This run uses the ASAP7 PDK with modified .lib files. The gates' delay, capacitance and power values were changed, so the results differ from those of the original ASAP7. The other PDK files (.lef, .gds, wire RC) are unchanged.

File: src/rtl/stream_sink_monitor.sv
// stream_sink_monitor: issues one input-control token after reset, then sinks N_CH
// {data, eos} streams, counting and checksumming each until end-of-stream, and reports
// completion or an idle timeout.
// Optional feature: define STREAM_MON_BACKPRESSURE_EN to gate the ready outputs with a
// 16-bit Fibonacci LFSR (taps 16,14,13,11) so the producer sees pseudo-random stalls.

module stream_sink_monitor #(
    parameter int unsigned N_CH            = 2,
    parameter int unsigned DATA_W          = 64,
    parameter int unsigned CNT_W           = 16,
    parameter int unsigned TIMEOUT         = 1024,
    parameter bit          REQUIRE_OUTCTRL = 1'b1,
    parameter logic [15:0] LFSR_SEED       = 16'hACE1
) (
    input  logic                   clock,
    input  logic                   reset,
    output logic                   inCtrl_valid,
    input  logic                   inCtrl_ready,
    input  logic                   outCtrl_valid,
    output logic                   outCtrl_ready,
    input  logic [N_CH-1:0]        s_valid,
    output logic [N_CH-1:0]        s_ready,
    input  logic [N_CH*DATA_W-1:0] s_data,
    input  logic [N_CH-1:0]        s_eos,
    output logic [N_CH*CNT_W-1:0]  count,
    output logic [N_CH*DATA_W-1:0] checksum,
    output logic [N_CH-1:0]        eos_seen,
    output logic                   done,
    output logic                   timeout,
    output logic                   err
);

    localparam int unsigned IDLE_W = (TIMEOUT > 0) ? $clog2(TIMEOUT + 1) : 1;
    localparam logic [IDLE_W-1:0] TMO_LIM  = IDLE_W'(TIMEOUT);
    localparam logic [IDLE_W-1:0] IDLE_ONE = IDLE_W'(1);
    localparam logic [CNT_W-1:0]  CNT_MAX  = '1;
    localparam logic [CNT_W-1:0]  CNT_ONE  = CNT_W'(1);

    if (N_CH < 1 || N_CH > 16) begin : g_bad_nch
        $error("stream_sink_monitor: N_CH must be in 1..16");
    end
    if (LFSR_SEED == 16'h0) begin : g_bad_seed
        $error("stream_sink_monitor: LFSR_SEED must be nonzero");
    end

    typedef enum logic [2:0] {StIdle, StFire, StRun, StDone, StTmo} state_e;

    state_e                  state_q, state_d;
    logic                    in_valid_q, in_valid_d;
    logic                    out_ready_q, out_ready_d;
    logic [N_CH-1:0]         s_ready_q, s_ready_d;
    logic [N_CH*CNT_W-1:0]   count_q, count_d;
    logic [N_CH*DATA_W-1:0]  sum_q, sum_d;
    logic [N_CH-1:0]         eos_q, eos_d;
    logic                    err_q, err_d;
    logic                    octrl_q, octrl_d;
    logic                    done_q, timeout_q;
    logic [IDLE_W-1:0]       idle_q, idle_d;

    logic [N_CH-1:0]         beat, data_acc, eos_acc, late_acc;
    logic                    octrl_acc, in_hs, activity, finished, tmo_hit;
    logic                    ready_state_d;

    assign beat      = s_valid & s_ready_q;
    assign data_acc  = beat & ~s_eos & ~eos_q;
    assign eos_acc   = beat & s_eos & ~eos_q;
    assign late_acc  = beat & eos_q;
    assign octrl_acc = outCtrl_valid & out_ready_q;
    assign in_hs     = in_valid_q & inCtrl_ready;
    assign activity  = (|beat) | octrl_acc;

    // Status flags, including beats accepted this cycle so DONE sees them immediately.
    always_comb begin
        eos_d    = eos_q | eos_acc;
        err_d    = err_q | (|late_acc);
        octrl_d  = octrl_q | octrl_acc;
        finished = (&eos_d) && (octrl_d || !REQUIRE_OUTCTRL);
        tmo_hit  = (TIMEOUT != 0) && (idle_q == TMO_LIM);
    end

    // Per-stream saturating element counters and wrapping checksums.
    always_comb begin
        count_d = count_q;
        sum_d   = sum_q;
        for (int i = 0; i < N_CH; i++) begin
            if (data_acc[i]) begin
                if (count_q[i*CNT_W +: CNT_W] != CNT_MAX) begin
                    count_d[i*CNT_W +: CNT_W] = count_q[i*CNT_W +: CNT_W] + CNT_ONE;
                end
                sum_d[i*DATA_W +: DATA_W] = sum_q[i*DATA_W +: DATA_W]
                                          + s_data[i*DATA_W +: DATA_W];
            end
        end
    end

    // Idle counter runs only in RUN; holds at the limit so it cannot wrap.
    always_comb begin
        idle_d = '0;
        if (state_q == StRun && !activity && idle_q != TMO_LIM) begin
            idle_d = idle_q + IDLE_ONE;
        end
    end

    // Next-state logic; inCtrl_valid rises one cycle into FIRE and drops on the handshake.
    always_comb begin
        state_d    = state_q;
        in_valid_d = 1'b0;
        case (state_q)
            StIdle: state_d = StFire;
            StFire: begin
                in_valid_d = ~in_hs;
                if (in_hs) begin
                    state_d = StRun;
                end
            end
            StRun: begin
                if (finished) begin
                    state_d = StDone;
                end else if (tmo_hit) begin
                    state_d = StTmo;
                end
            end
            StDone: state_d = StDone;
            StTmo:  state_d = StTmo;
            default: state_d = StIdle;
        endcase
    end

    assign ready_state_d = (state_d == StRun) || (state_d == StDone) || (state_d == StTmo);

`ifdef STREAM_MON_BACKPRESSURE_EN
    logic [15:0] lfsr_q, lfsr_d;
    logic        lfsr_fb;

    // LFSR advances only while the sink is accepting data.
    always_comb begin
        lfsr_fb = lfsr_q[15] ^ lfsr_q[13] ^ lfsr_q[12] ^ lfsr_q[10];
        lfsr_d  = lfsr_q;
        if (state_q == StRun || state_q == StDone || state_q == StTmo) begin
            lfsr_d = {lfsr_q[14:0], lfsr_fb};
        end
        s_ready_d   = {N_CH{ready_state_d}} & lfsr_d[N_CH-1:0];
        out_ready_d = ready_state_d & lfsr_d[15];
    end

    // LFSR state register.
    always_ff @(posedge clock) begin
        if (reset) begin
            lfsr_q <= LFSR_SEED;
        end else begin
            lfsr_q <= lfsr_d;
        end
    end
`else
    // Ready follows the state alone.
    always_comb begin
        s_ready_d   = {N_CH{ready_state_d}};
        out_ready_d = ready_state_d;
    end
`endif

    // State and registered outputs.
    always_ff @(posedge clock) begin
        if (reset) begin
            state_q     <= StIdle;
            in_valid_q  <= 1'b0;
            out_ready_q <= 1'b0;
            s_ready_q   <= '0;
            count_q     <= '0;
            sum_q       <= '0;
            eos_q       <= '0;
            err_q       <= 1'b0;
            octrl_q     <= 1'b0;
            done_q      <= 1'b0;
            timeout_q   <= 1'b0;
            idle_q      <= '0;
        end else begin
            state_q     <= state_d;
            in_valid_q  <= in_valid_d;
            out_ready_q <= out_ready_d;
            s_ready_q   <= s_ready_d;
            count_q     <= count_d;
            sum_q       <= sum_d;
            eos_q       <= eos_d;
            err_q       <= err_d;
            octrl_q     <= octrl_d;
            done_q      <= (state_d == StDone);
            timeout_q   <= (state_d == StTmo);
            idle_q      <= idle_d;
        end
    end

    assign inCtrl_valid  = in_valid_q;
    assign outCtrl_ready = out_ready_q;
    assign s_ready       = s_ready_q;
    assign count         = count_q;
    assign checksum      = sum_q;
    assign eos_seen      = eos_q;
    assign done          = done_q;
    assign timeout       = timeout_q;
    assign err           = err_q;

endmodule
File: config.mk
export PLATFORM = asap7
export DESIGN_NAME = stream_sink_monitor
export DESIGN_NICKNAME = d
export VERILOG_FILES = /design/src/rtl/stream_sink_monitor.sv
export SDC_FILE = /design/constraint.sdc
export NUM_CORES = 1
export LEC_CHECK = 0
export ABC_AREA = 1
export BC_NLDM_LIB_FILES = /design/modified/asap7sc7p5t_AO_RVT_FF_nldm_211120.lib /design/modified/asap7sc7p5t_INVBUF_RVT_FF_nldm_220122.lib /design/modified/asap7sc7p5t_OA_RVT_FF_nldm_211120.lib /design/modified/asap7sc7p5t_SIMPLE_RVT_FF_nldm_211120.lib /design/modified/asap7sc7p5t_SEQ_RVT_FF_nldm_220123.lib
export BUFFER_PORTS_ARGS = -buffer_cell BUFx2_ASAP7_75t_R
export CORE_ASPECT_RATIO = 1.2
export CORE_MARGIN = 1.5
export CORE_UTILIZATION = 50
export CORNER = BC
export DETAILED_ROUTE_END_ITERATION = 8
export PLACE_DENSITY_LB_ADDON = 0.05
export RECOVER_POWER = 50
export SETUP_SLACK_MARGIN = 5.0
export SLEW_MARGIN = 20
export SYNTH_ARGS = -nofsm -noshare
export SYNTH_HDL_FRONTEND = slang
export SYNTH_SLANG_ARGS = --single-unit
File: constraint.sdc
# times in ps, capacitances in fF
create_clock -name clock -period 157 [get_ports clock]
set_input_delay 7.85 -clock clock [delete_from_list [all_inputs] [get_ports clock]]
set_output_delay 7.85 -clock clock [all_outputs]
set_load 2 [all_outputs]
File: asap7_excerpts/config.mk
# From asap7/config.mk (excerpt)
# A value set with ?= is a default, which the design's own settings replace.
export DONT_USE_CELLS          = *x1p*_ASAP7* *xp*_ASAP7*
export DONT_USE_CELLS          += SDF* ICG*
export PLACE_DENSITY ?= 0.60
export MIN_ROUTING_LAYER       ?= M2
export MIN_CLK_ROUTING_LAYER   ?= M4
export MAX_ROUTING_LAYER       ?= M7
File: asap7_excerpts/tech.lef
# From asap7/lef/asap7_tech_1x_201209.lef (excerpt)
LAYER M2
  TYPE ROUTING ;
  DIRECTION HORIZONTAL ;
  WIDTH 0.018 ;
  PITCH 0.045 0.036 ;
END M2
LAYER M3
  TYPE ROUTING ;
  DIRECTION VERTICAL ;
  PITCH 0.036 ;
  WIDTH 0.018 ;
END M3
LAYER M4
  TYPE ROUTING ;
  DIRECTION HORIZONTAL ;
  PITCH 0.048 ;
  WIDTH 0.024 ;
END M4
LAYER M5
  TYPE ROUTING ;
  DIRECTION VERTICAL ;
  PITCH 0.048 ;
  WIDTH 0.024 ;
END M5
LAYER M6
  TYPE ROUTING ;
  DIRECTION HORIZONTAL ;
  PITCH 0.064 ;
  WIDTH 0.032 ;
END M6
LAYER M7
  TYPE ROUTING ;
  DIRECTION VERTICAL ;
  PITCH 0.064 ;
  WIDTH 0.032 ;
  TYPE ROUTING ;
  DIRECTION VERTICAL ;
END M7
# From asap7/lef/asap7sc7p5t_28_R_1x_220121a.lef (excerpt)
SITE asap7sc7p5t
  CLASS CORE ;
  SIZE 0.054 BY 0.270 ;
END asap7sc7p5t
File: asap7_excerpts/setRC.tcl
# From asap7/setRC.tcl (excerpt)
# Resistance in kohm and capacitance in fF, per um of wire. Final timing uses extracted values instead.
set_layer_rc -layer M2 -resistance 4.62311E-02 -capacitance 1.84542E-01
set_layer_rc -layer M3 -resistance 3.63251E-02 -capacitance 1.53955E-01
set_layer_rc -layer M4 -resistance 2.03083E-02 -capacitance 1.89434E-01
set_layer_rc -layer M5 -resistance 1.93005E-02 -capacitance 1.71593E-01
set_layer_rc -layer M6 -resistance 1.18619E-02 -capacitance 1.76146E-01
set_layer_rc -layer M7 -resistance 1.25311E-02 -capacitance 1.47030E-01
set_wire_rc -signal -resistance 3.23151E-02 -capacitance 1.73323E-01
set_wire_rc -clock -resistance 5.13971E-02 -capacitance 1.44549E-01
File: asap7_excerpts/modified/cells.lib
/* modified .lib (not the original values) */
/* Excerpt of the modified library that the flow read. Cells: for some kinds of gate, the type with
   the most total area after synthesis of the first run. Some cells of the worst setup path after
   layout of the first run are included. Some of that path's arcs have their delay table, with only
   the index points near the path's slews and loads. Of an arc's conditions, only those that set its
   delay on the path are kept. The other tables are samples, cut to their first index points. All
   files have the units and conditions of the first. Other cells, attributes and tables are omitted.
   */
/* /design/modified/asap7sc7p5t_AO_RVT_FF_nldm_211120.lib (modified) */
library (asap7sc7p5t_AO_RVT_FF_nldm_211120) {
  delay_model : table_lookup;
  capacitive_load_unit (1,ff);
  leakage_power_unit : "1pW";
  time_unit : "1ps";
  voltage_unit : "1V";
  nom_voltage : 0.77;
  lu_table_template (delay_template_7x7_x1) {
    variable_1 : input_net_transition;
    variable_2 : total_output_net_capacitance;
  }
  power_lut_template (power_template_7x7_x1) {
    variable_1 : input_transition_time;
    variable_2 : total_output_net_capacitance;
  }
  cell (AO21x1_ASAP7_75t_R) {
    area : 0.08748;
    pin (Y) {
      direction : output;
      function : "(A1 * A2) + (B)";
      timing () {
        related_pin : "A2";
        timing_sense : positive_unate;
        timing_type : combinational;
        cell_fall (delay_template_7x7_x1) {
          index_1 ("40, 80, 160, 320");
          index_2 ("0.72, 1.44, 2.88, 5.76");
          values ( \
            "14.1841, 15.6953, 18.2631, 22.994", \
            "17.7596, 19.341, 21.9963, 26.7428", \
            "22.8985, 24.6382, 27.428, 32.225", \
            "30.6682, 32.6221, 35.7001, 40.6839" \
          );
        }
      }
    }
    pin (A1) {
      direction : input;
      capacitance : 0.725409;
    }
    pin (A2) {
      direction : input;
      capacitance : 0.741982;
    }
    pin (B) {
      direction : input;
      capacitance : 0.742322;
    }
  }
  cell (AOI21x1_ASAP7_75t_R) {
    area : 0.11664;
    leakage_power () {
      value : 54.939;
    }
    pin (Y) {
      direction : output;
      function : "(!A1 * !B) + (!A2 * !B)";
      timing () {
        related_pin : "B";
        timing_sense : negative_unate;
        timing_type : combinational;
        when : "(A1 * !A2)";
        cell_rise (delay_template_7x7_x1) {
          index_1 ("5, 10");
          index_2 ("0.72, 1.44, 2.88");
          values ( \
            "5.07475, 6.34509, 8.86343", \
            "6.05988, 7.34494, 9.84826" \
          );
        }
      }
      internal_power () {
        related_pin : "B";
        when : "(!A1 * !A2)";
        rise_power (power_template_7x7_x1) {
          index_1 ("5, 10");
          index_2 ("0.36, 0.72, 1.44");
          values ( \
            "0.2436, 0.247186, 0.250914", \
            "0.239501, 0.24149, 0.245" \
          );
        }
      }
    }
    pin (A1) {
      direction : input;
      capacitance : 1.45055;
    }
    pin (A2) {
      direction : input;
      capacitance : 1.27503;
    }
    pin (B) {
      direction : input;
      capacitance : 1.4527;
    }
  }
}
/* /design/modified/asap7sc7p5t_INVBUF_RVT_FF_nldm_220122.lib (modified) */
library (asap7sc7p5t_INVBUF_RVT_FF_nldm_211120) {
  lu_table_template (delay_template_7x7_x1) {
    variable_1 : input_net_transition;
    variable_2 : total_output_net_capacitance;
  }
  cell (BUFx24_ASAP7_75t_R) {
    area : 0.4374;
    pin (Y) {
      direction : output;
      function : "A";
      timing () {
        related_pin : "A";
        timing_sense : positive_unate;
        timing_type : combinational;
        cell_fall (delay_template_7x7_x1) {
          index_1 ("10, 20, 40");
          index_2 ("46.08, 92.16, 184.32");
          values ( \
            "23.1674, 29.5453, 41.4868", \
            "26.0831, 32.4582, 44.3954", \
            "31.4104, 37.7776, 49.7546" \
          );
        }
      }
    }
    pin (A) {
      direction : input;
      capacitance : 3.23311;
    }
  }
  cell (BUFx2_ASAP7_75t_R) {
    area : 0.0729;
    leakage_power () {
      value : 56.5361;
    }
    pin (Y) {
      direction : output;
      function : "A";
      timing () {
        related_pin : "A";
        timing_sense : positive_unate;
        timing_type : combinational;
        cell_rise (delay_template_7x7_x1) {
          index_1 ("10, 20");
          index_2 ("1.44, 2.88, 5.76");
          values ( \
            "12.65, 14.6801, 18.2912", \
            "15.0548, 17.0722, 20.6742" \
          );
        }
      }
    }
    pin (A) {
      direction : input;
      capacitance : 0.715532;
    }
  }
  cell (INVx1_ASAP7_75t_R) {
    area : 0.04374;
    leakage_power () {
      value : 20.222;
    }
    pin (Y) {
      direction : output;
      function : "!A";
      timing () {
        related_pin : "A";
        timing_sense : negative_unate;
        timing_type : combinational;
        cell_fall (delay_template_7x7_x1) {
          index_1 ("5, 10");
          index_2 ("2.88, 5.76");
          values ( \
            "6.32408, 10.6595", \
            "7.39031, 11.6835" \
          );
        }
      }
    }
    pin (A) {
      direction : input;
      capacitance : 0.594833;
    }
  }
}
/* /design/modified/asap7sc7p5t_OA_RVT_FF_nldm_211120.lib (modified) */
library (asap7sc7p5t_OA_RVT_FF_nldm_211120) {
  lu_table_template (delay_template_7x7_x1) {
    variable_1 : input_net_transition;
    variable_2 : total_output_net_capacitance;
  }
  cell (OAI21x1_ASAP7_75t_R) {
    area : 0.11664;
    leakage_power () {
      value : 48.5345;
    }
    pin (Y) {
      direction : output;
      function : "(!A1 * !A2) + (!B)";
      timing () {
        related_pin : "A1";
        timing_sense : negative_unate;
        timing_type : combinational;
        cell_rise (delay_template_7x7_x1) {
          index_1 ("5, 10");
          index_2 ("0.72, 1.44, 2.88");
          values ( \
            "5.41311, 6.77343, 9.40537", \
            "6.48196, 7.82093, 10.4609" \
          );
        }
      }
    }
    pin (A1) {
      direction : input;
      capacitance : 1.0905;
    }
    pin (A2) {
      direction : input;
      capacitance : 0.94945;
    }
    pin (B) {
      direction : input;
      capacitance : 1.21342;
    }
  }
}
/* /design/modified/asap7sc7p5t_SIMPLE_RVT_FF_nldm_211120.lib (modified) */
library (asap7sc7p5t_SIMPLE_RVT_FF_nldm_250407) {
  lu_table_template (delay_template_7x7) {
    variable_1 : input_net_transition;
    variable_2 : total_output_net_capacitance;
  }
  power_lut_template (power_template_7x7) {
    variable_1 : input_transition_time;
    variable_2 : total_output_net_capacitance;
  }
  cell (AND2x2_ASAP7_75t_R) {
    area : 0.08748;
    cell_leakage_power : 63.0588;
    leakage_power () {
      value : 63.0588;
    }
    pin (Y) {
      direction : output;
      function : "(A * B)";
      timing () {
        related_pin : "A";
        timing_sense : positive_unate;
        timing_type : combinational;
        cell_rise (delay_template_7x7) {
          index_1 ("5, 10, 20");
          index_2 ("1.44, 2.88");
          values ( \
            "7.3299, 8.585", \
            "7.81915, 9.07305", \
            "8.6923, 9.95285" \
          );
        }
      }
      internal_power () {
        related_pin : "B";
        rise_power (power_template_7x7) {
          index_1 ("5, 10, 20");
          index_2 ("1.44, 2.88, 5.76");
          values ( \
            "0.571699, 0.59079, 0.609166", \
            "0.563055, 0.579742, 0.599977", \
            "0.552175, 0.562497, 0.584171" \
          );
        }
      }
    }
    pin (A) {
      direction : input;
      capacitance : 0.542906;
    }
    pin (B) {
      direction : input;
      capacitance : 0.553931;
    }
  }
  cell (FAx1_ASAP7_75t_R) {
    area : 0.20412;
    cell_leakage_power : 74.1693;
    leakage_power () {
      value : 74.1693;
    }
    pin (CON) {
      direction : output;
      function : "(!A * !B) + (!A * !CI) + (!B * !CI)";
      timing () {
        related_pin : "A";
        timing_sense : negative_unate;
        timing_type : combinational;
        cell_rise (delay_template_7x7) {
          index_1 ("5, 10");
          index_2 ("0.72, 1.44");
          values ( \
            "8.70858, 11.0521", \
            "9.54825, 11.8997" \
          );
        }
      }
    }
    pin (SN) {
      direction : output;
      function : "(A * B * !CI) + (A * !B * CI) + (!A * B * CI) + (!A * !B * !CI)";
    }
    pin (A) {
      direction : input;
      capacitance : 2.30891;
    }
    pin (B) {
      direction : input;
      capacitance : 2.53344;
    }
    pin (CI) {
      direction : input;
      capacitance : 1.86596;
    }
  }
  cell (NAND2x1_ASAP7_75t_R) {
    area : 0.08748;
    cell_leakage_power : 48.195;
    leakage_power () {
      value : 48.195;
    }
    pin (Y) {
      direction : output;
      function : "(!A) + (!B)";
      timing () {
        related_pin : "A";
        timing_sense : negative_unate;
        timing_type : combinational;
        cell_rise (delay_template_7x7) {
          index_1 ("5, 10, 20");
          index_2 ("0.72, 1.44, 2.88");
          values ( \
            "5.35091, 6.73247, 9.41802", \
            "6.48185, 7.87166, 10.5755", \
            "8.48307, 10.1367, 12.9472" \
          );
        }
      }
    }
    pin (A) {
      direction : input;
      capacitance : 1.25162;
    }
    pin (B) {
      direction : input;
      capacitance : 1.25344;
    }
  }
  cell (NOR2x1_ASAP7_75t_R) {
    area : 0.08748;
    cell_leakage_power : 18.8079;
    leakage_power () {
      value : 18.8079;
    }
    pin (Y) {
      direction : output;
      function : "(!A * !B)";
      timing () {
        related_pin : "A";
        timing_sense : negative_unate;
        timing_type : combinational;
        cell_rise (delay_template_7x7) {
          index_1 ("5, 10");
          index_2 ("0.72, 1.44, 2.88");
          values ( \
            "5.62883, 7.19599, 10.2612", \
            "6.63989, 8.25707, 11.3376" \
          );
        }
      }
    }
    pin (A) {
      direction : input;
      capacitance : 0.926024;
    }
    pin (B) {
      direction : input;
      capacitance : 0.938561;
    }
  }
  cell (OR2x2_ASAP7_75t_R) {
    area : 0.08748;
    cell_leakage_power : 68.3514;
    leakage_power () {
      value : 68.3514;
    }
    pin (Y) {
      direction : output;
      function : "(A) + (B)";
    }
    pin (A) {
      direction : input;
      capacitance : 0.740614;
    }
    pin (B) {
      direction : input;
      capacitance : 0.737934;
    }
  }
  cell (OR4x2_ASAP7_75t_R) {
    area : 0.11664;
    pin (Y) {
      direction : output;
      function : "(A) + (B) + (C) + (D)";
      timing () {
        related_pin : "A";
        timing_sense : positive_unate;
        timing_type : combinational;
        cell_fall (delay_template_7x7) {
          index_1 ("5, 10, 20");
          index_2 ("2.88, 5.76, 11.52, 23.04");
          values ( \
            "15.909, 18.5846, 22.9565, 30.5212", \
            "16.4342, 19.1085, 23.4905, 31.0464", \
            "17.7594, 20.4359, 24.8136, 32.3729" \
          );
        }
      }
    }
    pin (A) {
      direction : input;
      capacitance : 0.847469;
    }
    pin (B) {
      direction : input;
      capacitance : 0.792021;
    }
    pin (C) {
      direction : input;
      capacitance : 0.789071;
    }
    pin (D) {
      direction : input;
      capacitance : 0.812332;
    }
  }
  cell (XNOR2x2_ASAP7_75t_R) {
    area : 0.16038;
    cell_leakage_power : 92.619;
    leakage_power () {
      value : 92.619;
    }
    pin (Y) {
      direction : output;
      function : "(A * B) + (!A * !B)";
      timing () {
        related_pin : "A";
        timing_sense : non_unate;
        timing_type : combinational;
        cell_rise (delay_template_7x7) {
          index_1 ("5, 10");
          index_2 ("1.44, 2.88");
          values ( \
            "12.0265, 13.3416", \
            "12.6966, 14.0148" \
          );
        }
      }
    }
    pin (A) {
      direction : input;
      capacitance : 1.26622;
    }
    pin (B) {
      direction : input;
      capacitance : 1.18678;
    }
  }
}
/* /design/modified/asap7sc7p5t_SEQ_RVT_FF_nldm_220123.lib (modified) */
library (asap7sc7p5t_SEQ_RVT_FF_nldm_220123) {
  lu_table_template (delay_template_7x7) {
    variable_1 : input_net_transition;
    variable_2 : total_output_net_capacitance;
  }
  power_lut_template (passive_power_template_7x1) {
    variable_1 : input_transition_time;
  }
  cell (DFFHQNx1_ASAP7_75t_R) {
    area : 0.2916;
    leakage_power () {
      value : 87.4048;
    }
    pin (QN) {
      direction : output;
      function : "IQN";
      timing () {
        related_pin : "CLK";
        timing_sense : non_unate;
        timing_type : rising_edge;
        cell_rise (delay_template_7x7) {
          index_1 ("5, 10, 20");
          index_2 ("0.72, 1.44");
          values ( \
            "17.5525, 19.2848", \
            "18.3705, 20.082", \
            "19.7037, 21.437" \
          );
        }
      }
    }
    pin (CLK) {
      direction : input;
      capacitance : 0.448929;
      internal_power () {
        when : "(!D * !QN)";
        fall_power (passive_power_template_7x1) {
          index_1 ("5, 10, 20");
          values ( \
            "0.70804, 0.702325, 0.697238" \
          );
        }
      }
    }
    pin (D) {
      direction : input;
      capacitance : 0.534361;
    }
    ff (IQN,IQNN) {
      clocked_on : "CLK";
      next_state : "!D";
    }
  }
}
# results with the modified .lib
=== Word level (Yosys, flattened, before mapping) ===
Index checks and enable logic that the tools add are counted.

* Logic and storage cells: 65
* Bits of input ports: 136
* Output and inout bits: 169
* Flip-flop bits (word level): 183

* Equality and inequality tests: 11
* Reductions and logical operators: 14
* Muxes and demuxes: 4
* Add/sub/neg operators: 5
* Bitwise gates (word level): 17

{| class="wikitable"
|+ Operators with widths
! cell !! count
|-
| 64-bit adder || 2
|-
| 16-bit by 1-bit adder with 16-bit output, second input constant || 2
|-
| 16-bit inequality test, second input constant || 2
|-
| 3-bit case mux with 5 select lines || 1
|-
| 2-bit bitwise AND || 6
|-
| 3-bit by 2-bit == test with 1-bit output, second input constant || 4
|-
| 11-bit by 1-bit adder with 11-bit output, second input constant || 1
|-
| 11-bit == test, second input constant || 1
|-
| 11-bit inequality test, second input constant || 1
|-
| 3-bit 2-to-1 mux || 3
|-
| 2-bit OR reduction || 4
|-
| 3-bit == test, second input constant || 2
|-
| 2-bit AND reduction || 3
|-
| 2-bit inverter || 2
|-
| 3-bit by 1-bit == test with 1-bit output, second input constant || 1
|-
| 1-bit logical AND || 3
|-
| 3-bit zero test || 1
|-
| 1-bit inverter || 3
|-
| 1-bit OR || 3
|-
| 1-bit bitwise AND || 2
|-
| 1-bit logical OR || 2
|-
| 2-bit OR || 1
|-
| 1-bit zero test || 1
|}

=== Logic depth before layout (Yosys ltp) ===
Gate-level depths: netlist of the first run.

* Depth after elaboration: 11
* Gate-level depth with buffers: 13
* Gate-level depth less buffers: 13

=== Worst setup path before layout of the first run ===
Ideal clock, no wire load.

* Path type: reg2reg
* From: register sum_q[64] (netlist: checksum[64])
* To: register sum_q[98] (netlist: checksum[98])
* Library setup time: 7.9 ps
* Required time: 149.1 ps
* Stages on the path, launching flop included: 14
* Arrival time: 126.6 ps
* Slack: 22.5 ps
* Path through: DFFHQNx1 INVx1 NAND2x1 INVx1 FAx1 INVx1 AND3x1 AND2x2 OAI21x1 AND2x2 OAI21x1 AO21x1 XNOR2x2 AOI21x1

* Word-level cells in the longest chain between the ends: 1

{| class="wikitable"
|+ Ends and longest elaborated chain
! what !! RTL line !! text
|-
| start: declaration || 53 || <nowiki>logic [N_CH*DATA_W-1:0] sum_q, sum_d;</nowiki>
|-
| start signal: assignment || 183 || <nowiki>sum_q <= sum_d;</nowiki>
|-
| 64-bit adder || 91 || <nowiki>+ s_data[i*DATA_W +: DATA_W];</nowiki>
|}

No other way between the ends.
A chain may end at the register's enable or synchronous reset.

=== Final worst setup path of the first run ===
* From: register eos_q[1] (netlist: eos_seen[1])
* To: register sum_q[96] (netlist: checksum[96])

* Word-level cells in the longest chain between the ends: 2

{| class="wikitable"
|+ Ends and longest elaborated chain
! what !! RTL line !! text
|-
| start: declaration || 54 || <nowiki>logic [N_CH-1:0] eos_q, eos_d;</nowiki>
|-
| start signal: assignment || 184 || <nowiki>eos_q <= eos_d;</nowiki>
|-
| 2-bit inverter || 65 || <nowiki>assign data_acc = beat & ~s_eos & ~eos_q;</nowiki>
|-
| 2-bit bitwise AND || 65 ||
|}

No other way between the ends.

=== Cells and area after synthesis of the first run, for the excerpt's cell types ===
{| class="wikitable"
|+ Instances and area
! cell type !! count !! total area (µm²)
|-
| DFFHQNx1 || 181 || 52.780
|-
| AND2x2 || 551 || 48.201
|-
| AOI21x1 || 345 || 40.241
|-
| OAI21x1 || 343 || 40.008
|-
| XNOR2x2 || 156 || 25.019
|-
| INVx1 || 442 || 19.333
|-
| AO21x1 || 144 || 12.597
|-
| NOR2x1 || 90 || 7.873
|-
| NAND2x1 || 85 || 7.436
|-
| OR2x2 || 67 || 5.861
|-
| BUFx2 || 49 || 3.572
|-
| FAx1 || 2 || 0.408
|-
| types not in the excerpt (16) || 286 || 32.645
|-
| total || 2741 || 295.974
|}

=== Cell delays on the worst setup path of the routed design of the first run ===
Loads are pin plus wire capacitance. Wire resistance can move a delay away from a plain table lookup.

* Path type: reg2reg
* Clock arrival at the launching flip-flop: 63.7 ps

{| class="wikitable"
|+ Arcs
! cell type !! pins !! transitions !! wire delay to the input (ps) !! input transition (ps) !! output load (fF) !! arc delay (ps) !! output arrival (ps)
|-
| DFFHQNx1 || CLK to QN || rise to rise || 0.0 || 10.7 || 0.61 || 18.2 || 81.9
|-
| INVx1 || A to Y || rise to fall || 0.0 || 6.0 || 3.50 || 7.1 || 89.1
|-
| OR4x2 || A to Y || fall to fall || 0.6 || 13.1 || 9.64 || 19.8 || 109.4
|-
| BUFx24 || A to Y || fall to fall || 4.9 || 24.9 || 54.72 || 21.5 || 135.8
|-
| AO21x1 || A2 to Y || fall to fall || 38.4 || 121.7 || 1.53 || 22.2 || 196.4
|-
| AOI21x1 || B to Y || fall to rise || 0.1 || 8.9 || 0.92 || 6.2 || 202.6
|-
| BUFx2 || A to Y || rise to rise || 0.1 || 10.9 || 0.71 || 11.8 || 214.5
|}

* Arrival time: 214.6 ps
* Required time: 211.6 ps
* Slack: -3.0 ps

# results with the modified .lib
==> results.ini, run 1 <==
[critical_path]
crit_buf_inv=3
crit_chain=INVx1 > OR4x2 > BUFx24 > AO21x1 > AOI21x1 > BUFx2
critPathTopFamily=buffers and inverters
crit_type=reg2reg
rrSetupSlack_ps=-3
start_kind=flip-flop
crit_fanout=52
slowest_stage=AO21x1
max_stage_delay_ps=22
end_kind=flip-flop
critPathRequiredTime_ps=212
rr_startpoint=eos_seen[1]
r2r_cells=6
timing.rr.end=checksum[96]
crit_arrival_ps=215

[worst_hold_path]
hold_depth=8
min_from=s_data[119]
hold_end=checksum[119]
hold_path.class=in2reg

[clock_network]
h-tree-depth=4
clk_path_buf_depth=2
cts_buffers=17
cts_tree=built
cts.sinks=181
clk_latency_ps=66
cts_root_buf=BUFx8
cts.clk_slew.worst_paths_ps=12

[yosys]
seq_area_frac_synth_pct=17.8
synth_area_per_cell_um2=0.108
synthXorXnorAreaFrac_pct=11.4
synth_area_um2=296
synth_compound_area_share_pct=35.7
yosys_warnings=1
synth-simple-area-share_pct=26.8
ys_types=28
syn-num-nets=2879
yosys_register_bits=181
syn_inst=2741
synth_comb_area_leader=compound AO/OA/AOI/OAI gates
synth_fa_ha_area_share_pct=0.138

[power]
p_per_area_mw_per_mm2=14200
p_leak_nw=174
ir_drop_v=0.0107
finalPower_mw=5.18

[final_layout]
fillCellCount=3413
final_util_pct=62.1
drive_gt1_share_pct=50.7
fin_area_um2=365
n_antenna_cell=0
layout.nets=3618
instances_no_fill=3689
area_delta_synth_final_pct=23.2

[timing]
slew_headroom_pct=60.5
hold_ws_ps=1.91
rsz0062_at_grt=no
worst_slack_ps=-2.97
hold_viol=0
worst_pin_slew_ps=126
fin_crit_ps=160
slew_viol_final=0
period_share_pct=102
finClkSkew_ps=10.6
setup_tns_ps=-5.93
setup_violations=4
clock.fmax_mhz=6250

[floorplanning]
core_area_um2=587
ios=305
die-width_um=25.2
num_rows=98
die_area_um2=748
start_util_pct=50.4
dieHeight_um=29.7

[status]
status=finished, violations left
violations=setup timing

[place]
post-place-ws_ps=13.2
place_area_um2=323
io_buffers=304
gp_congestion=0.594
hpwl_um=6920
dp_cells=3213

[grt]
grt_pass1_wl_um=12800
grt_max_degree=53
grt_pass1_vias=24695
grt_use_total_pct=13.4
grt_overflow=0

[route]
viasPerCell=6.98
wl_per_cell_um=2.27
first_pass_iters=4
antenna_left=0
dr_total_vias=25754
detail_route.iter0.violations=258
wl_um=8360
post-route-drc-count=0

[flow_run]
drv_cap=0

==> cells in the mapped netlist, drive strengths merged <==
| library cell | n | area share, % |
|---|---|---|
| BUF | 53 | 1.4 |
| OR2 | 67 | 2.0 |
| AND3 | 71 | 2.5 |
| XOR2 | 54 | 2.9 |
| OA21 | 119 | 4.1 |
| XNOR2 | 156 | 8.5 |
| AND2 | 551 | 16 |
| AOI21 | 345 | 14 |
| DFFHQN | 181 | 18 |
| INV | 452 | 6.8 |
| OAI21 | 343 | 14 |
| OR3 | 10 | 0.30 |
| OAI22 | 2 | 0.099 |
| OR4 | 2 | 0.069 |
| AND5 | 5 | 0.20 |
| OA211 | 1 | 0.039 |
| AND4 | 2 | 0.069 |
| AO21 | 144 | 4.3 |
| NOR2 | 90 | 2.7 |
| AO32 | 2 | 0.079 |
| NAND2 | 85 | 2.5 |
| FA | 2 | 0.14 |
| NAND3 | 4 | 0.22 |
==> final cells by class <==
| class | instances | area (um2) | area share (%) |
|---|---|---|---|
| clock buffer | 19 | 5.74 | 1.58 |
| multi-input combinational | 2055 | 219 | 60.1 |
| sequential | 181 | 52.8 | 14.5 |
| inverter | 452 | 19.8 | 5.44 |
| tap | 196 | 5.72 | 1.57 |
| clock inverter | 13 | 3.37 | 0.924 |
| timing repair buffer | 773 | 57.9 | 15.9 |
==> placed cells by master, fill, tap and decap left out, types with 2 or more instances in the layout <==
cell type / Yosys / routed
BUFx2: 49 / 743
AND2x2: 551 / 551
INVx1: 442 / 448
AOI21x1: 345 / 345
OAI21x1: 343 / 343
DFFHQNx1: 181 / 181
XNOR2x2: 156 / 156
AO21x1: 144 / 144
OA21x2: 119 / 119
NOR2x1: 90 / 88
NAND2x1: 85 / 84
OR2x2: 67 / 67
AND3x1: 61 / 61
XOR2x2: 54 / 54
BUFx16f: 0 / 17
BUFx3: 0 / 16
BUFx6f: 4 / 13
OR3x1: 10 / 10
AND3x4: 10 / 10
AND5x1: 5 / 5
INVx2: 4 / 4
NAND3x1: 4 / 4
CKINVDCx8: 0 / 3
OAI22x1: 2 / 2
AND4x1: 2 / 2
NOR2x2: 0 / 2
AO32x1: 2 / 2
FAx1: 2 / 2
INVx8: 0 / 2
CKINVDCx10: 0 / 2
INVx5: 0 / 2
CKINVDCx6p67: 0 / 2
==> state kept, by name (all words and copies together) (netlist names) <==
signal	cells
checksum	128
count	32
done	1
eos_seen	2
err	1
idle_q	11
inCtrl_valid	1
octrl_q	1
s_ready	1
state_q	3
==> how the worst max path moves through the flow <==
stage | start | slack (ps) | to | cells after the start
after global placement | s_data[64] | 13 | checksum[126] | 13
after floorplan | checksum[64] | 22 | checksum[98] | 13
after detailed placement | s_data[64] | 13 | checksum[126] | 13
final | eos_seen[1] | -3 | checksum[96] | 6
after global routing | checksum[1] | 5 | checksum[53] | 13
after CTS | checksum[65] | 7 | checksum[109] | 13
==> worst register-to-register path, stage delays in order, from the launching register on <==
cell,delay [ps]
DFFHQNx1,18
INVx1,7
OR4x2,20
BUFx24,26
AO21x1,61
AOI21x1,6
BUFx2,12
==> cell families after synthesis <==
| logic type | count (synthesis) |
|---|---|
| AO/OA/AOI/OAI | 956 |
| AND/OR/NAND/NOR | 887 |
| buffers and inverters | 505 |
| XOR/XNOR | 210 |
| flip-flops | 181 |
| adder cells (fa/ha/maj) | 2 |
==> power breakdown <==
group	internal [mW]	leakage (nW)	total, mW	switching (mW)
sequential	1.71	17.3	1.73	0.0133
clock	1.30	4.80	2.23	0.934
combinational	0.650	152	1.22	0.570
==> timing repair <==
action,in CTS,in global routing
setup buffers,0,6
endpoints found under the setup margin,0,23
gates resized for setup,0,9
hold endpoints to repair,159,0
hold buffers,440,0
==> layer usage <==
layer | track usage [%] | wire [um] | vias to the layer above
M3 | 31.1 | 4550 | 1274
M2 | 26.8 | 2880 | 13968
M7 | 0 | 0 | -
M6 | 0 | 0 | 0
M5 | 3.17 | 279 | 0
M1 | - | - | 10275
M4 | 2.99 | 645 | 237
Power figures use the tool's default switching activity.
==> run 2: changes to the inputs <==
Settings changed: CORE_ASPECT_RATIO 1.2 to 0.8, CORE_UTILIZATION 50 to 60.
# results with the modified .lib
==> run 2 against run 1 <==
  * The flow now finishes without violations
  * Sequential share of layout area grew 0.13 points
  * Global-route usage rose by 2.4 points
  * Total power increased by 0.37%
  * Clock power about the same
  * Core utilization up 12 points
  * Non-clock buffer count down 26
  * Final cell count decreased by 2.1%
  * Die area decreased by 15%
  * Highest routed layer is now M6
  * Register-to-register slack better by 9 ps
==> results.ini, run 2 (synthesis results as in run 1) <==
[status]
status=finished, final reports clean

[timing]
finClkSkew_ps=9.59
slew_headroom_pct=14.6
slew_viol_final=0
clock.fmax_mhz=6600
worst_pin_slew_ps=273
rsz0062_at_grt=yes
fin_crit_ps=151
period_share_pct=96.4
setup_violations=0
setup_tns_ps=0
hold_viol=0

[floorplanning]
die-width_um=27.8
die_area_um2=636
dieHeight_um=22.9
num_rows=73
ios=305
core_area_um2=489
start_util_pct=60.6

[final_layout]
final_common_cell=BUFx2
drive_gt1_share_pct=50.4
regArea_um2=52.8
largest_reg_flops=128
n_antenna_cell=0
area_delta_synth_final_pct=22.0
final_util_pct=73.9
multi_input_area_um2=219
final_cell_mix=BUFx2, AND2x2, INVx1
fillCellCount=2659
layout.nets=3592
fin_area_um2=361

[place]
hpwl_um=6720
io_buffers=304
place_area_um2=321
gp_congestion=0.673

[critical_path]
path_common_cell=AND2x2
end_kind=flip-flop
crit_type=reg2reg
crit_fanout=4
critPathRequiredTime_ps=210
start_kind=flip-flop
slowest_stage=DFFHQNx1
crit_arrival_ps=204
crit_chain=XNOR2x2 > AND2x2 > AND2x2 > AND2x2 > OAI21x1 > AOI21x1 > OAI21x1 > AND2x2 > AOI21x1 > BUFx2 > AOI21x1 > BUFx2
max_stage_delay_ps=24

[power]
combPwrFrac_pct=23.5
p_seq_share_pct=33.2
switchingPower_mw=1.50
p_leak_nw=173
switching_share_pct=28.8
finalPower_mw=5.20
ir_drop_v=0.0112
p_per_area_mw_per_mm2=14400
p_int_mw=3.70
clkPwrFrac_pct=43.3

[clock_network]
cts.clk_slew.worst_paths_ps=12
clk_path_buf_depth=2
clk_latency_ps=63
cts_buffers=17
cts_root_buf=BUFx8
h-tree-depth=4
cts.sinks=181
cts_tree=built

[route]
dr_total_vias=26443
wl_per_cell_um=2.31
viasPerCell=7.32
detail_route.iter0.violations=359
post-route-drc-count=0
wl_um=8340
first_pass_iters=4
antenna_left=0

[grt]
grt_pass1_vias=24361
grt_use_total_pct=15.7
grt_pass1_wl_um=12800
grt_overflow=0
grt_max_degree=83

[worst_hold_path]
hold_path.class=in2reg

[flow_run]
drv_cap=0

==> run 2: per-layer routing <==
| metal | track usage, % | wire length [um] |
|---|---|---|
| M7 | 0 | 0 |
| M6 | 0 | 8 |
| M5 | 3.37 | 234 |
| M4 | 6.62 | 1360 |
| M3 | 28.4 | 3620 |
| M2 | 38.7 | 3120 |
==> run 2: final cells by class <==
type | count | share of cell area, %
Multi-Input combinational cell | 2055 | 60.7
Timing Repair Buffer | 747 | 15.4
Tap cell | 146 | 1.18
Sequential cell | 181 | 14.6
Clock buffer | 20 | 1.68
Clock inverter | 12 | 0.924
Inverter | 452 | 5.50
==> run 2: worst paths after layout <==
kind          startpoint      endpoint  slack (ps)  cells after the start
max          checksum[3]  checksum[59]           6                     12
min           s_data[28]  checksum[28]           3                      6
min reg2reg    count[28]     count[28]          19                      1
max reg2reg  checksum[3]  checksum[59]           6                     12
==> run 2: metrics by stage <==
| step | hold WS, ps | setup WS [ps] | cells |
|---|---|---|---|
| after detailed placement | 19.1 | 14.5 | 3158 |
| after floorplan | 12.3 | 22.5 | 2741 |
| after global placement | 18.9 | 15.2 | 3158 |
| final | 3.02 | 5.57 | 3613 |
| after CTS | 0.123 | 6.16 | 3601 |
| after global routing | 2.20 | 2.37 | 3613 |
==> run 2: power groups by stage <==
stage / Combinational [mW] / Clock [mW] / Sequential (mW)
6_report: 1.22 / 2.25 / 1.73
5_1_grt: 1.26 / 2.33 / 1.72
4_1_cts: 1.21 / 2.27 / 1.73
3_5_place_dp: 0.954 / 0 / 1.78
3_3_place_gp: 0.949 / 0 / 1.78
2_1_floorplan: 0.743 / 0 / 1.78
==> run 2: worst max-delay path: cells and delay by family, from the launching register on <==
family,cells,cell delay [ps]
AO/OA/AOI/OAI,5,41
flip-flops,1,24
AND/OR/NAND/NOR,4,31
XOR/XNOR,1,18
buffers and inverters,2,24
==> run 2: repair_timing <==
item | 4_1_cts | 5_1_grt
gates resized for setup | 0 | 11
hold buffers | 411 | 0
endpoints found under the setup margin | 0 | 18
hold endpoints to repair | 161 | 0
setup buffers | 0 | 14
==> run 3: changes to the inputs <==
Settings changed: CELL_PAD_IN_SITES_DETAIL_PLACEMENT from default to 2, CELL_PAD_IN_SITES_GLOBAL_PLACEMENT from default to 2, CORE_UTILIZATION 60 to 33.
# results with the modified .lib
==> run 3 against run 2 <==
  * The flow now finishes with violations (setup timing)
  * Critical path depth decreased by 6
  * Die area up 71%
  * Global-route usage shrank 3.9 points
  * Fmax is 12% lower
  * Via count increased by 3.0%
  * Setup slack worse by 20 ps
  * Sequential cell count did not move
  * Count of clock-buffer cells in the layout down 2
  * Design area rose by 2.3%
  * Largest cell class unchanged
  * Largest power group unchanged
==> results.ini, run 3 (synthesis results as in run 1) <==
[status]
status=finished, violations left
violations=setup timing

[floorplanning]
dieHeight_um=29.8
die_area_mm2=0.00109
die-width_um=36.5
ios=305
core_area_um2=884
num_rows=98
start_util_pct=33.5

[final_layout]
final_common_cell=BUFx2
fin_area_um2=370
final_cell_mix=BUFx2, AND2x2, INVx1
largest_reg_flops=128
n_antenna_cell=0
instances_no_fill=3785
area_delta_synth_final_pct=24.9
final_util_pct=41.8
layout.nets=3664
drive_gt1_share_pct=51.6

[critical_path]
endpoint=checksum[115]
crit_fanout=50
slowest_stage=AO21x1
rrSetupSlack_ps=-15
r2r_cells=6
critPathRequiredTime_ps=214
crit_arrival_ps=228
max_stage_delay_ps=24
start_kind=flip-flop
crit_path_start=eos_seen[1]
crit_type=reg2reg
timing.rr.end=checksum[115]
end_kind=flip-flop
rr_startpoint=eos_seen[1]
crit_chain=INVx1 > OR4x2 > BUFx24 > AO21x1 > AOI21x1 > BUFx2

[timing]
setup_violations=15
worst_slack_ps=-14.6
slew_viol_final=0
slew_headroom_pct=52.0
fin_crit_ps=172
worst_pin_slew_ps=154
finClkSkew_ps=11.3
period_share_pct=109
hold_viol=0
rsz0062_at_grt=yes
clock.fmax_mhz=5830
hold_ws_ps=2.97
setup_tns_ps=-85.8

[power]
p_leak_nw=175
ir_drop_v=0.00753
p_per_area_mw_per_mm2=14300
finalPower_mw=5.28

[route]
wl_per_cell_um=2.87
post-route-drc-count=0
wl_um=10900
detail_route.iter0.violations=215
dr_total_vias=27224
first_pass_iters=4
antenna_left=0
viasPerCell=7.19

[grt]
grt_max_degree=51
grt_overflow=0
grt_use_total_pct=11.8
grt_pass1_vias=26056
grt_pass1_wl_um=15900

[clock_network]
clk_latency_ps=66
h-tree-depth=4
cts_buffers=17
clk_path_buf_depth=2
cts_root_buf=BUFx8
cts_tree=built
cts.sinks=181
cts.clk_slew.worst_paths_ps=14

[place]
place_area_um2=325
post-place-ws_ps=9.56
gp_congestion=0.622
dp_cells=3266
io_buffers=304
hpwl_um=8940

[worst_hold_path]
hold_path.class=in2reg

[flow_run]
drv_cap=0

-- run 3: changes by cell type in the layout (fill, tap and decap cells not counted), sizes merged --
cell	delta
BUF	+70
INV	+3
CKINVDC	-1
-- run 3: per-layer routing --
metal	GRT usage [%]	wire (um)	part of all wire [%]
M2	30.3	5030	46
M3	22.0	4780	44
M4	3.27	792	7.3
M5	2.16	267	2.5
M6	0	0	0
M7	0	0	0
-- run 3: repair_timing --
item	CTS	global route
hold buffers	481	1
endpoints found under the hold margin	165	1
endpoints found under the setup margin	2	33
pin swaps	2	13
setup buffers	0	7
gates resized for setup	1	19
-- run 3: where the power goes --
group          internal [mW]  switching [mW]  leakage [nW]  total [mW]
Combinational          0.685           0.609           153        1.29
Sequential              1.71          0.0134          17.3        1.72
Clock                   1.29           0.974          4.77        2.26
Total                   3.68            1.60           175        5.28
-- run 3: worst min path at each step --
stage / from / endpoint / depth (start not counted)
6_report: s_data[99] / checksum[99] / 7
5_1_grt: s_data[99] / checksum[99] / 7
4_1_cts: s_data[120] / checksum[126] / 11
3_5_place_dp: count[26] / count[26] / 1
3_3_place_gp: count[26] / count[26] / 1
2_1_floorplan: s_data[0] / checksum[0] / 2
-- run 3: cell type report --
cell class	instances	area [um2]
timing repair buffer	819	61.3
multi-input combinational	2055	220
inverter	452	19.9
clock inverter	14	3.43
fill	6142	515
clock buffer	18	5.63
sequential	181	52.8
tap	246	7.17
-- run 3: worst max-delay path: cells and delay by family, from the launching register on --
family,cells,cell delay (ps)
buffers and inverters,3,41
AND/OR/NAND/NOR,1,21
flip-flops,1,18
AO/OA/AOI/OAI,2,30
